$ cat src/rtl/led_flash_out_if.sv
// Event/LED handshake bundle between control logic and the LED flasher.
interface led_flash_out_if #(
    parameter int PEND_W = 4
);
    logic              evt_in;
    logic              clear;
    logic              led_out;
    logic              busy;
    logic [PEND_W-1:0] pending;
    logic              overflow;

    modport master (
        output evt_in,
        output clear,
        input  led_out,
        input  busy,
        input  pending,
        input  overflow
    );

    modport slave (
        input  evt_in,
        input  clear,
        output led_out,
        output busy,
        output pending,
        output overflow
    );
endinterface

$ cat src/rtl/led_flash_out.sv
// LED flasher: turns single-cycle event strobes into visible flashes paced by a
// free-running tick. Events arriving mid-flash are queued in a saturating counter.
module led_flash_out #(
    parameter logic [19:0] TICK_MAX  = 20'd1000000,
    parameter logic [7:0]  ON_TICKS  = 8'd20,
    parameter logic [7:0]  GAP_TICKS = 8'd10,
    parameter int          PEND_W    = 4
) (
    input  logic             clock,
    input  logic             reset,
    led_flash_out_if.slave   bus
);

    typedef enum logic [1:0] {
        ST_IDLE = 2'd0,
        ST_ON   = 2'd1,
        ST_GAP  = 2'd2
    } state_t;

    localparam logic [PEND_W-1:0] PEND_MAX  = {PEND_W{1'b1}};
    localparam logic [PEND_W-1:0] PEND_ZERO = {PEND_W{1'b0}};
    localparam logic [PEND_W-1:0] PEND_ONE  = {{(PEND_W-1){1'b0}}, 1'b1};

    state_t            state_r;
    logic [19:0]       tick_cnt_r;
    logic [7:0]        phase_cnt_r;
    logic              led_r;
    logic              busy_r;
    logic [PEND_W-1:0] pending_r;
    logic              overflow_r;

    logic tick_s;
    logic on_done_s;
    logic gap_done_s;
    logic pend_inc_s;
    logic pend_dec_s;

    // A phase ends on the edge that closes the cycle carrying its Nth tick,
    // so the count of ticks already seen must be N-1 when that tick arrives.
    always_comb begin
        tick_s     = (tick_cnt_r == TICK_MAX);
        on_done_s  = tick_s && (phase_cnt_r == (ON_TICKS - 8'd1));
        gap_done_s = tick_s && (phase_cnt_r == (GAP_TICKS - 8'd1));
        if (state_r != ST_IDLE) begin
            pend_inc_s = bus.evt_in;
        end else begin
            pend_inc_s = 1'b0;
        end
        if ((state_r == ST_GAP) && gap_done_s && (pending_r != PEND_ZERO)) begin
            pend_dec_s = 1'b1;
        end else begin
            pend_dec_s = 1'b0;
        end
    end

    // Free-running tick counter; never paused, restarted or cleared by clear.
    always_ff @(posedge clock or posedge reset) begin
        if (reset) begin
            tick_cnt_r <= 20'd0;
        end else if (tick_s) begin
            tick_cnt_r <= 20'd0;
        end else begin
            tick_cnt_r <= tick_cnt_r + 20'd1;
        end
    end

    // Flash FSM with phase counter, pending queue and registered outputs.
    always_ff @(posedge clock or posedge reset) begin
        if (reset) begin
            state_r     <= ST_IDLE;
            phase_cnt_r <= 8'd0;
            led_r       <= 1'b0;
            busy_r      <= 1'b0;
            pending_r   <= PEND_ZERO;
            overflow_r  <= 1'b0;
        end else if (bus.clear) begin
            state_r     <= ST_IDLE;
            phase_cnt_r <= 8'd0;
            led_r       <= 1'b0;
            busy_r      <= 1'b0;
            pending_r   <= PEND_ZERO;
            overflow_r  <= 1'b0;
        end else begin
            case (state_r)
                ST_IDLE: begin
                    phase_cnt_r <= 8'd0;
                    if (bus.evt_in) begin
                        state_r <= ST_ON;
                        led_r   <= 1'b1;
                        busy_r  <= 1'b1;
                    end else begin
                        led_r   <= 1'b0;
                        busy_r  <= 1'b0;
                    end
                end
                ST_ON: begin
                    if (on_done_s) begin
                        state_r     <= ST_GAP;
                        led_r       <= 1'b0;
                        phase_cnt_r <= 8'd0;
                    end else if (tick_s) begin
                        phase_cnt_r <= phase_cnt_r + 8'd1;
                    end else begin
                        phase_cnt_r <= phase_cnt_r;
                    end
                end
                ST_GAP: begin
                    if (gap_done_s) begin
                        phase_cnt_r <= 8'd0;
                        if (pending_r != PEND_ZERO) begin
                            state_r <= ST_ON;
                            led_r   <= 1'b1;
                        end else begin
                            state_r <= ST_IDLE;
                            busy_r  <= 1'b0;
                        end
                    end else if (tick_s) begin
                        phase_cnt_r <= phase_cnt_r + 8'd1;
                    end else begin
                        phase_cnt_r <= phase_cnt_r;
                    end
                end
                default: begin
                    state_r     <= ST_IDLE;
                    phase_cnt_r <= 8'd0;
                    led_r       <= 1'b0;
                    busy_r      <= 1'b0;
                end
            endcase

            // A queued event and a dequeue in the same cycle cancel out.
            if (pend_inc_s && !pend_dec_s) begin
                if (pending_r == PEND_MAX) begin
                    overflow_r <= 1'b1;
                end else begin
                    pending_r <= pending_r + PEND_ONE;
                end
            end else if (pend_dec_s && !pend_inc_s) begin
                pending_r <= pending_r - PEND_ONE;
            end else begin
                pending_r <= pending_r;
            end
        end
    end

    assign bus.led_out  = led_r;
    assign bus.busy     = busy_r;
    assign bus.pending  = pending_r;
    assign bus.overflow = overflow_r;

endmodule

$ cat src/flat_wrapper.sv
// flat-port wrapper written by rule: the top's interface ports become plain ports
module led_flash_out_flat 
#(
    parameter logic [19:0] TICK_MAX  = 20'd1000000,
    parameter logic [7:0]  ON_TICKS  = 8'd20,
    parameter logic [7:0]  GAP_TICKS = 8'd10,
    parameter int          PEND_W    = 4
)
  (clock, reset, bus_evt_in, bus_clear, bus_led_out, bus_busy, bus_pending, bus_overflow);
  led_flash_out_if #(.PEND_W(PEND_W)) bus_i ();
  input  logic clock;
  input  logic reset;
  input wire logic [$bits(bus_i.evt_in)-1:0] bus_evt_in;
  input wire logic [$bits(bus_i.clear)-1:0] bus_clear;
  output wire logic [$bits(bus_i.led_out)-1:0] bus_led_out;
  output wire logic [$bits(bus_i.busy)-1:0] bus_busy;
  output wire logic [$bits(bus_i.pending)-1:0] bus_pending;
  output wire logic [$bits(bus_i.overflow)-1:0] bus_overflow;
  assign bus_i.evt_in = bus_evt_in;
  assign bus_i.clear = bus_clear;
  assign bus_led_out = bus_i.led_out;
  assign bus_busy = bus_i.busy;
  assign bus_pending = bus_i.pending;
  assign bus_overflow = bus_i.overflow;
  led_flash_out #(.TICK_MAX(TICK_MAX), .ON_TICKS(ON_TICKS), .GAP_TICKS(GAP_TICKS), .PEND_W(PEND_W)) u_core (.clock(clock), .reset(reset), .bus(bus_i));
endmodule
$ cat config.mk
export PLATFORM = ihp-sg13g2
export DESIGN_NAME = led_flash_out_flat
export DESIGN_NICKNAME = d
export VERILOG_FILES = /design/src/rtl/led_flash_out_if.sv /design/src/rtl/led_flash_out.sv /design/src/flat_wrapper.sv
export SDC_FILE = /design/constraint.sdc
export NUM_CORES = 1
export LEC_CHECK = 0
export BUFFER_PORTS_ARGS = -buffer_cell sg13g2_buf_1
export CELL_PAD_IN_SITES_DETAIL_PLACEMENT = 0
export CELL_PAD_IN_SITES_GLOBAL_PLACEMENT = 1
export CORE_MARGIN = 25
export CORE_UTILIZATION = 49
export CTS_CLUSTER_DIAMETER = 150
export DETAILED_ROUTE_END_ITERATION = 8
export HOLD_SLACK_MARGIN = 0.15
export MAX_ROUTING_LAYER = Metal4
export PLACE_DENSITY = 0.88
export SYNTH_ARGS = -nofsm -noshare
export SYNTH_HDL_FRONTEND = slang
export SYNTH_SLANG_ARGS = --single-unit
export TNS_END_PERCENT = 100
$ cat constraint.sdc
create_clock -name clock -period 1.8 [get_ports clock]
set_clock_uncertainty 0.05 [all_clocks]
set_input_delay 0.18 -clock clock [delete_from_list [all_inputs] [get_ports clock]]
set_output_delay 0.18 -clock clock [all_outputs]
set_load 0.02 [all_outputs]
# Word-level counts from Yosys, hierarchy flattened
# Index checks and enable logic that the tools add are counted.
[classes] bitwise=0 magnitude_cmp=0 n_eq_ne=13 n_mul=0 shifts=0 div_mod_pow=0 n_mux=31 reduce_logical=19 addsub=4
[op_table] operator="8-bit two-way mux" n=4
[op_table] operator="20-bit by 1-bit adder with 20-bit output, second input constant" n=1
[op_table] operator="20-bit equality test, second input constant" n=1
[op_table] operator="20-bit two-way mux" n=1
[op_table] operator="4-bit two-way mux" n=4
[op_table] operator="8-bit case mux with 2 select lines" n=1
[op_table] operator="1-bit two-way mux" n=14
[op_table] operator="3-bit != test, second input constant" n=4
[op_table] operator="3-bit AND reduction" n=3
[op_table] operator="8-bit by 1-bit adder with 8-bit output, second input constant" n=1
[op_table] operator="8-bit by 4-bit equality test with 1-bit output, second input constant" n=1
[op_table] operator="8-bit by 5-bit equality test with 1-bit output, second input constant" n=1
[op_table] operator="2-bit two-way mux" n=4
[op_table] operator="1-bit logical AND" n=6
[op_table] operator="3-bit by 2-bit != test with 1-bit output, second input constant" n=2
[op_table] operator="1-bit case mux with 3 select lines" n=2
[op_table] operator="2-bit case mux with 3 select lines" n=1
[op_table] operator="2-bit nonzero test" n=3
[op_table] operator="4-bit by 1-bit adder with 4-bit output, second input constant" n=1
[op_table] operator="4-bit equality test, second input constant" n=1
[op_table] operator="2-bit AND reduction" n=2
[op_table] operator="4-bit nonzero test" n=1
[op_table] operator="4-bit by 1-bit subtractor with 4-bit output, second input constant" n=1
[op_table] operator="3-bit nonzero test" n=1
[op_table] operator="other kinds (5)" n=6
[word_totals] latchBits=0 romBits=0 input_bits=4 memories=0 ramBits=0 register_bits=37

# Depth between registers and ports, before layout
# Gate-level depths: netlist of the first run.
[logic_depth] word_depth=9 mapped_depth=8 depth_no_buf=6

# Worst setup path before layout of the first run
# Ideal clock, no wire load.
[synth_path] path_type="register to register" from="reg u_core.tick_cnt_r[0]" to="reg u_core.tick_cnt_r[15]" arrival_ns=1.224 setup_ns=0.123 setup_slack_ns=0.403 t_required_ns=1.627 path_stages_with_launch=7 path_buffers=0 cell_sequence="dfrbpq_1 > nand4_1 > nor4_2 > nand4_1 > nor3_2 > nand3_1 > xnor2_1"
[synth_via] elab_chain_len=2
[synth_lines] item="start, declared" line_no="led_flash_out.sv:25" source="logic [19:0] tick_cnt_r;"
[synth_lines] item="start signal, assigned" line_no="led_flash_out.sv:63" source="tick_cnt_r <= tick_cnt_r + 20'd1;"
[synth_lines] item="20-bit by 1-bit adder with 20-bit output / 20-bit equality test (equally long branches)" line_no="led_flash_out.sv:63, led_flash_out.sv:41"
[synth_lines] item="20-bit two-way mux *" line_no="led_flash_out.sv:60" source="end else if (tick_s) begin"
# Every way passes the cells marked *; elsewhere a longest branch is shown, timed or not.
# A chain may end at the register's enable or synchronous reset.

# Final worst setup path of the first run
# Same ends and word-level chain as after synthesis.

==> reports/qor.txt, run 1 <==
PWR
---------------------------------------------------------------------------------
Clock group share of total power                                            23.9%
Max rail drop VDD                                                         3.13 mV
Reg power frac                                                              72.5%
Relative contribution of combinational cells to total power                  3.6%
Switching share of power                                                    14.4%
Power per Cell Area                                                   408 nW/um^2
Final Total Pwr                                                           1.54 mW
Switching power total                                                      221 uW
Static leakage power                                                       193 nW
Internal                                                                  1.32 mW

CTS
---------------------------------------------------------------------------------
CTS sink count                                                                 37
Number of buffers added for setup after CTS                                     0
Buffers from clock root to sink, at most                                        2
Library cell used as clock root buffer                                      buf_4
Worst-skew pair later-pin latency                                          220 ps
CTS tree                                                                     done
Clock buffer count from CTS                                                     9
Clock slew seen by the registers of the worst setup and hold paths          40 ps
Level count of the clock H-tree                                                 3

TIMING
---------------------------------------------------------------------------------
Setup Viol. Count Final                                                         0
Achievable clock frequency                                                651 MHz
Share of the clock period used by the worst path                            85.3%
Number of max-fanout violations in the final report                             0
Count of pins over their slew limit                                             0
Worst max-slew margin expressed relative to the limit                       89.8%
Worst hold slack                                                           193 ps
Setup repair after global routing missed its margin                            no
Setup ws final                                                             265 ps
Setup Total Neg Slack                                                        0 ps
Final number of hold-violating endpoints                                        0
Worst Max-Slew Pin Slew                                                    257 ps
Time the final worst path needs with I/O delays and setup                 1540 ps

WORST SETUP PATH
---------------------------------------------------------------------------------
Data required time at the worst endpoint                                  1850 ps
Worst setup path endpoint                                            u_core.tick_cnt_r[15]
Critical Path Start Type                                                     flop
Number of cell instances on the worst register-to-register path                 6
Startpoint of the most critical setup path                           u_core.tick_cnt_r[0]
Worst R2R Setup Slack                                                      260 ps
Worst-path fanout max                                                           6
Critical path arrival                                                     1590 ps
Critical Setup Path Class                                            flop to flop
Capture instance of the worst register-to-register path              u_core.tick_cnt_r[15]
Startpoint of the worst register-to-register path                    u_core.tick_cnt_r[0]
CP endpoint kind                                                             flop

MIN PATH
---------------------------------------------------------------------------------
Hold/Removal Path Class                                              primary input to async pin

LAYOUT
---------------------------------------------------------------------------------
N_diodes                                                                        0
Nets                                                                          237
FILL cells                                                                    372
FF+latch area                                                           1810 um^2
Area of the multi-input gates                                           1590 um^2
Most common cell after layout, fill and taps aside                       dfrbpq_1
Fraction of layout instances using a drive strength above 1                 5.13%
Leading cell types in the layout, fill and taps excluded             37 x dfrbpq_1, 23 x nor2_1, 20 x buf_1
Syn-to-layout area delta                                                    7.98%

DETAILED ROUTING
---------------------------------------------------------------------------------
Average wire length per cell after detail routing                         21.4 um
Vias after detailed routing                                                  1442
Drt via density                                                              6.16
Drt pass-1 iters                                                                4
Sum of routed wire length over all layers                                 5.01 mm
Post-route antenna net violation count                                          0
DRC marker count from the first detailed-route iteration                       53
Drt drc                                                                         0

GRT
---------------------------------------------------------------------------------
Metal3 Use GR                                                               6.99%
Maximum number of pins on one net before global-route repair                    9
Top Usage Layer GRT                                                        Metal2
Global Route Metal4 Usage                                                      0%
Total GRT Usage                                                             5.81%
Antenna violations before repair                                                0
Total overflow reported by the global router                                    0
Via count of the first global-routing pass                                   1526
Metal2 Resource Use GR                                                      10.1%
Global-route wire length before repair                                    8.57 mm

SYNTH
---------------------------------------------------------------------------------
Distinct cell type count after synthesis                                       29
Largest cells by area after synthesis                                dfrbpq_1 52%, xnor2_1 7.5%, nor2_1 4.8%, nand3_1 4.1%, a21oi_1 3.4%
Top-area cell type share of the netlist area                                51.7%
Count of state elements after synthesis                                        37
Synthesized netlist net count                                                 209
Library cell occupying the most area in the post-synthesis netlist       dfrbpq_1
Synth warnings                                                                  1
Portion of the post-synthesis area used by sequential elements              51.7%
Average instance area after synthesis                                   17.1 um^2
Combined area of all synthesized cells                                  3500 um^2
Gate count of the mapped netlist                                              205

OUTCOME
---------------------------------------------------------------------------------
Status                                                               complete, no violations

PLACED DESIGN
---------------------------------------------------------------------------------
Pre-CTS worst setup slack                                                  268 ps
Final HPWL from detailed placement                                        3.87 mm
Port Buf Inserts                                                               10
Final RePlAce weighted congestion                                           0.600

FLOW RUN
---------------------------------------------------------------------------------
MaxCap Viol Count                                                               0

FLOORPLAN
---------------------------------------------------------------------------------
Starting density of the core                                                52.5%
Number of rows created at floorplan                                            21
Die Wd                                                                     135 um
Vert. Die Dim                                                              135 um
Die area                                                               18100 um^2
Number of well-tap cells placed                                                 0
Placeable core region                                                   6670 um^2
Top-level port count                                                           11

==> cells in the mapped netlist <==
library cell / count
a21o_1: 2
a21oi_1: 13
a221oi_1: 1
a22oi_1: 1
and2_1: 5
and3_1: 6
and4_1: 4
buf_1: 4
buf_2: 1
dfrbpq_1: 37
inv_1: 11
mux2_1: 2
nand2_1: 13
nand2b_1: 4
nand3_1: 16
nand3b_1: 1
nand4_1: 6
nor2_1: 23
nor2b_1: 5
nor3_1: 3
nor3_2: 1
nor4_1: 5
nor4_2: 1
o21ai_1: 9
or2_1: 1
or3_1: 2
or4_1: 2
xnor2_1: 18
xor2_1: 8
==> final cells by class <==
class / instances / area share, %
clock buffers: 9 / 3.45
repair buffers: 22 / 4.51
multi-input cells: 152 / 42.1
inverters: 11 / 1.58
flip-flops and latches: 37 / 47.9
clock inverters: 3 / 0.432
==> worst min-delay path by stage <==
stage | start | to | slack (ps)
floorplan | u_core.tick_cnt_r[18] | u_core.tick_cnt_r[18] | 220
global placement | u_core.bus.overflow | u_core.bus.overflow | 230
detailed placement | u_core.bus.overflow | u_core.bus.overflow | 230
CTS | bus_evt_in | u_core.bus.led_out | 190
global route | bus_evt_in | u_core.bus.led_out | 190
finish | reset | u_core.phase_cnt_r[7] | 190
==> flip-flops by register name, summed over array words and instances (netlist names) <==
register / flops
u_core.bus.busy: 1
u_core.bus.led_out: 1
u_core.bus.overflow: 1
u_core.bus.pending: 4
u_core.phase_cnt_r: 8
u_core.state_r: 2
u_core.tick_cnt_r: 20
==> per-stage QoR <==
| step | utilization, % | cells | cell area, um^2 |
|---|---|---|---|
| after floorplan | - | 205 | 3500 |
| after global placement | 54.3 | 221 | 3620 |
| after detailed placement | 54.3 | 221 | 3620 |
| after CTS | 56.7 | 234 | 3780 |
| after global routing | 56.7 | 234 | 3780 |
| final | 56.7 | 234 | 3780 |
==> layer usage <==
metal   routed length [um]  share of wire, %
Metal5                   0                 0
Metal4                  53               1.1
Metal3                2370                47
Metal2                2590                52
==> power groups by stage <==
| stage | logic [mW] | registers (mW) | clock network [mW] |
|---|---|---|---|
| after global placement | 0.0567 | 1.13 | 0 |
| final | 0.0559 | 1.12 | 0.369 |
| after detailed placement | 0.0562 | 1.13 | 0 |
| after CTS | 0.0577 | 1.12 | 0.379 |
| after floorplan | 0.0330 | 1.13 | 0 |
| after global routing | 0.0640 | 1.12 | 0.416 |
==> repair_timing <==
action / 4_1_cts / 5_1_grt
hold buffers: 1 / 0
endpoints found under the hold margin: 1 / 0
resized for setup: 0 / 0
==> critical path, cell delays in order (launching register included) <==
cell and delay, ps:
dfrbpq_1 240, nand4_1 240, nor4_2 270, nand4_1 270, nor3_2 140, nand3_1 120, xnor2_1 100
==> cells by family after synthesis <==
logic type | after synthesis | share of synthesized area [%]
buffers and inverters | 16 | 2.80
DFF | 37 | 51.7
and+or+nand+nor | 98 | 26.5
xor gates and xnor gates | 26 | 10.8
muxes | 2 | 1.04
AOI/OAI and AO/OA | 26 | 7.15
No activity file was read; power rests on OpenSTA's default activity.
==> run 2, diff against run 1 <==
--- a/config.mk
+++ b/config.mk
@@ -9,12 +9,12 @@
 export CELL_PAD_IN_SITES_DETAIL_PLACEMENT = 0
 export CELL_PAD_IN_SITES_GLOBAL_PLACEMENT = 1
 export CORE_MARGIN = 25
-export CORE_UTILIZATION = 49
+export CORE_UTILIZATION = 32
 export CTS_CLUSTER_DIAMETER = 150
 export DETAILED_ROUTE_END_ITERATION = 8
 export HOLD_SLACK_MARGIN = 0.15
 export MAX_ROUTING_LAYER = Metal4
-export PLACE_DENSITY = 0.88
+export PLACE_DENSITY = 0.64
 export SYNTH_ARGS = -nofsm -noshare
 export SYNTH_HDL_FRONTEND = slang
 export SYNTH_SLANG_ARGS = --single-unit
==> run 2 against run 1 <==
Compared with the run above:
- fmax grew 0.83%
- final cell count up 0.85%
- first-iteration DRC count increased by 26%
- highest routed layer unchanged
- global-route usage fell by 1.1 points
- die area grew 32%
- setup slack improved by 13 ps
- critical path depth increased by 1
==> reports/qor.txt, run 2 (synthesis results as in run 1) <==
OUTCOME
---------------------------------------------------------------------------------
Status                                                               complete, no violations

WORST SETUP PATH
---------------------------------------------------------------------------------
Max incr delay on CP                                                       230 ps
CP endpoint kind                                                             flop
Startpoint of the worst register-to-register path                    u_core.tick_cnt_r[16]
Gate family responsible for the most delay along the worst path      simple AND/OR/NAND/NOR gates
Cell type with the highest occurrence count on the critical path           and3_1
Critical Path Start Type                                                     flop
Critical Setup Path Class                                            flop to flop
Worst-path fanout max                                                           8
Worst path slowest cell                                                    and3_1
Data required time at the worst endpoint                                  1870 ps
Worst path buffer plus inverter count                                           1
Critical path arrival                                                     1590 ps
Cell-by-cell trace of the critical path                              nand3_1, nor4_1, and3_1, buf_1, a21oi_1, or3_1, and3_1
Startpoint of the most critical setup path                           u_core.tick_cnt_r[16]

PLACED DESIGN
---------------------------------------------------------------------------------
Port Buf Inserts                                                               10
Cell area after placement                                               3630 um^2
Final HPWL from detailed placement                                        4.07 mm
Final RePlAce weighted congestion                                           0.585
Pre-CTS worst setup slack                                                  277 ps

FLOW RUN
---------------------------------------------------------------------------------
MaxCap Viol Count                                                               0

PWR
---------------------------------------------------------------------------------
Static leakage power                                                       435 nW
Power per Cell Area                                                   410 nW/um^2
Max rail drop VDD                                                         10.1 mV

GRT
---------------------------------------------------------------------------------
Antenna violations before repair                                                0
Global-route wire length before repair                                    9.16 mm
Maximum number of pins on one net before global-route repair                    9
Via count of the first global-routing pass                                   1570
Total overflow reported by the global router                                    0
Total GRT Usage                                                             4.75%

TIMING
---------------------------------------------------------------------------------
Number of max-fanout violations in the final report                             0
Achievable clock frequency                                                657 MHz
Time the final worst path needs with I/O delays and setup                 1520 ps
Setup Viol. Count Final                                                         0
Share of the clock period used by the worst path                            84.6%
Setup ws final                                                             277 ps
Worst Max-Slew Pin Slew                                                    273 ps
Worst max-slew margin expressed relative to the limit                       89.1%
Count of pins over their slew limit                                             0
Setup Total Neg Slack                                                        0 ps
Final number of hold-violating endpoints                                        0
Worst hold slack                                                           216 ps
Setup repair after global routing missed its margin                            no

DETAILED ROUTING
---------------------------------------------------------------------------------
Sum of routed wire length over all layers                                 5.52 mm
DR WL Metal3                                                              2.55 mm
Average wire length per cell after detail routing                         23.4 um
Drt pass-1 iters                                                                4
Length of routed wiring on Metal2                                         2.92 mm
Drt via density                                                              6.19
DRC marker count from the first detailed-route iteration                       67
Metal4 Wirelength                                                           45 um
Vias after detailed routing                                                  1460
Drt drc                                                                         0
Post-route antenna net violation count                                          0

LAYOUT
---------------------------------------------------------------------------------
Final design instance area without fill                                 3800 um^2
Most common cell after layout, fill and taps aside                       dfrbpq_1
Post-layout utilization of the core                                         35.7%
N_diodes                                                                        0
Syn-to-layout area delta                                                    8.39%
Nets                                                                          239
Number of flip-flops under the largest register name                           20
Fraction of layout instances using a drive strength above 1                 5.08%
FILL cells                                                                    707
Register name with the most flops                                    u_core.tick_cnt_r
Leading cell types in the layout, fill and taps excluded             37 x dfrbpq_1, 23 x nor2_1, 22 x buf_1

CTS
---------------------------------------------------------------------------------
Clock slew seen by the registers of the worst setup and hold paths          40 ps
CTS tree                                                                     done
Buffers from clock root to sink, at most                                        2
Library cell used as clock root buffer                                      buf_4
Worst-skew pair later-pin latency                                          230 ps
Level count of the clock H-tree                                                 3
CTS sink count                                                                 37
Number of buffers added for setup after CTS                                     0
Clock buffer count from CTS                                                     9

FLOORPLAN
---------------------------------------------------------------------------------
Die area                                                               23900 um^2
Die Wd                                                                     155 um
Top-level port count                                                           11
Number of well-tap cells placed                                                 0
Vert. Die Dim                                                              155 um
Starting density of the core                                                33.0%
Number of rows created at floorplan                                            27
Placeable core region                                                  10600 um^2

MIN PATH
---------------------------------------------------------------------------------
Hold/Removal Path Class                                              primary input to flop
Hold Crit Start                                                        bus_evt_in

## run 2: cell types whose count changed in the layout (fill, tap and decap cells not counted)
cell   delta
buf_1     +2
## run 2: final timing paths
path	to	slack, ps	cells after the start
min	u_core.bus.led_out	220	3
min in group asynchronous	u_core.tick_cnt_r[2]	230	2
min reg2reg	u_core.bus.overflow	230	2
max in group asynchronous	u_core.bus.led_out	1020	4
max	u_core.bus.pending[2]	280	7
max reg2reg	u_core.bus.pending[2]	280	7
## run 2: power breakdown
| group | switching (mW) | internal, mW |
|---|---|---|
| clock network | 0.193 | 0.188 |
| registers | 0.00515 | 1.11 |
| logic | 0.0381 | 0.0204 |
| total | 0.236 | 1.32 |
## run 2: metrics by stage
| step | power, mW | instances |
|---|---|---|
| final | 1.56 | 236 |
| after global routing | 1.62 | 236 |
| after CTS | 1.57 | 236 |
| after detailed placement | 1.19 | 223 |
| after global placement | 1.19 | 223 |
| after floorplan | 1.17 | 205 |
## run 2: worst min-delay path: cells and delay by family
family          cells  cell delay, ps
compound gates      2             170
buf+inv             1             100
## run 2: metal layers
metal | GRT usage, % | part of all wire, %
Metal4 | 0 | 0.82
Metal5 | - | 0
Metal2 | 8.69 | 53
Metal3 | 5.38 | 46
## run 2: cell type report
class                      count  area, um^2  area share (%)
multi-input combinational    152        1590            41.9
inverter                      11        59.9            1.58
timing repair buffer          24         185            4.87
clock buffer                   9         131            3.44
clock inverter                 3        16.3           0.430
sequential                    37        1810            47.7
## run 2: repair_timing
item | in CTS | in global routing
hold endpoints to repair | 1 | 0
hold buffers | 1 | 0
gates resized for setup | 0 | 0
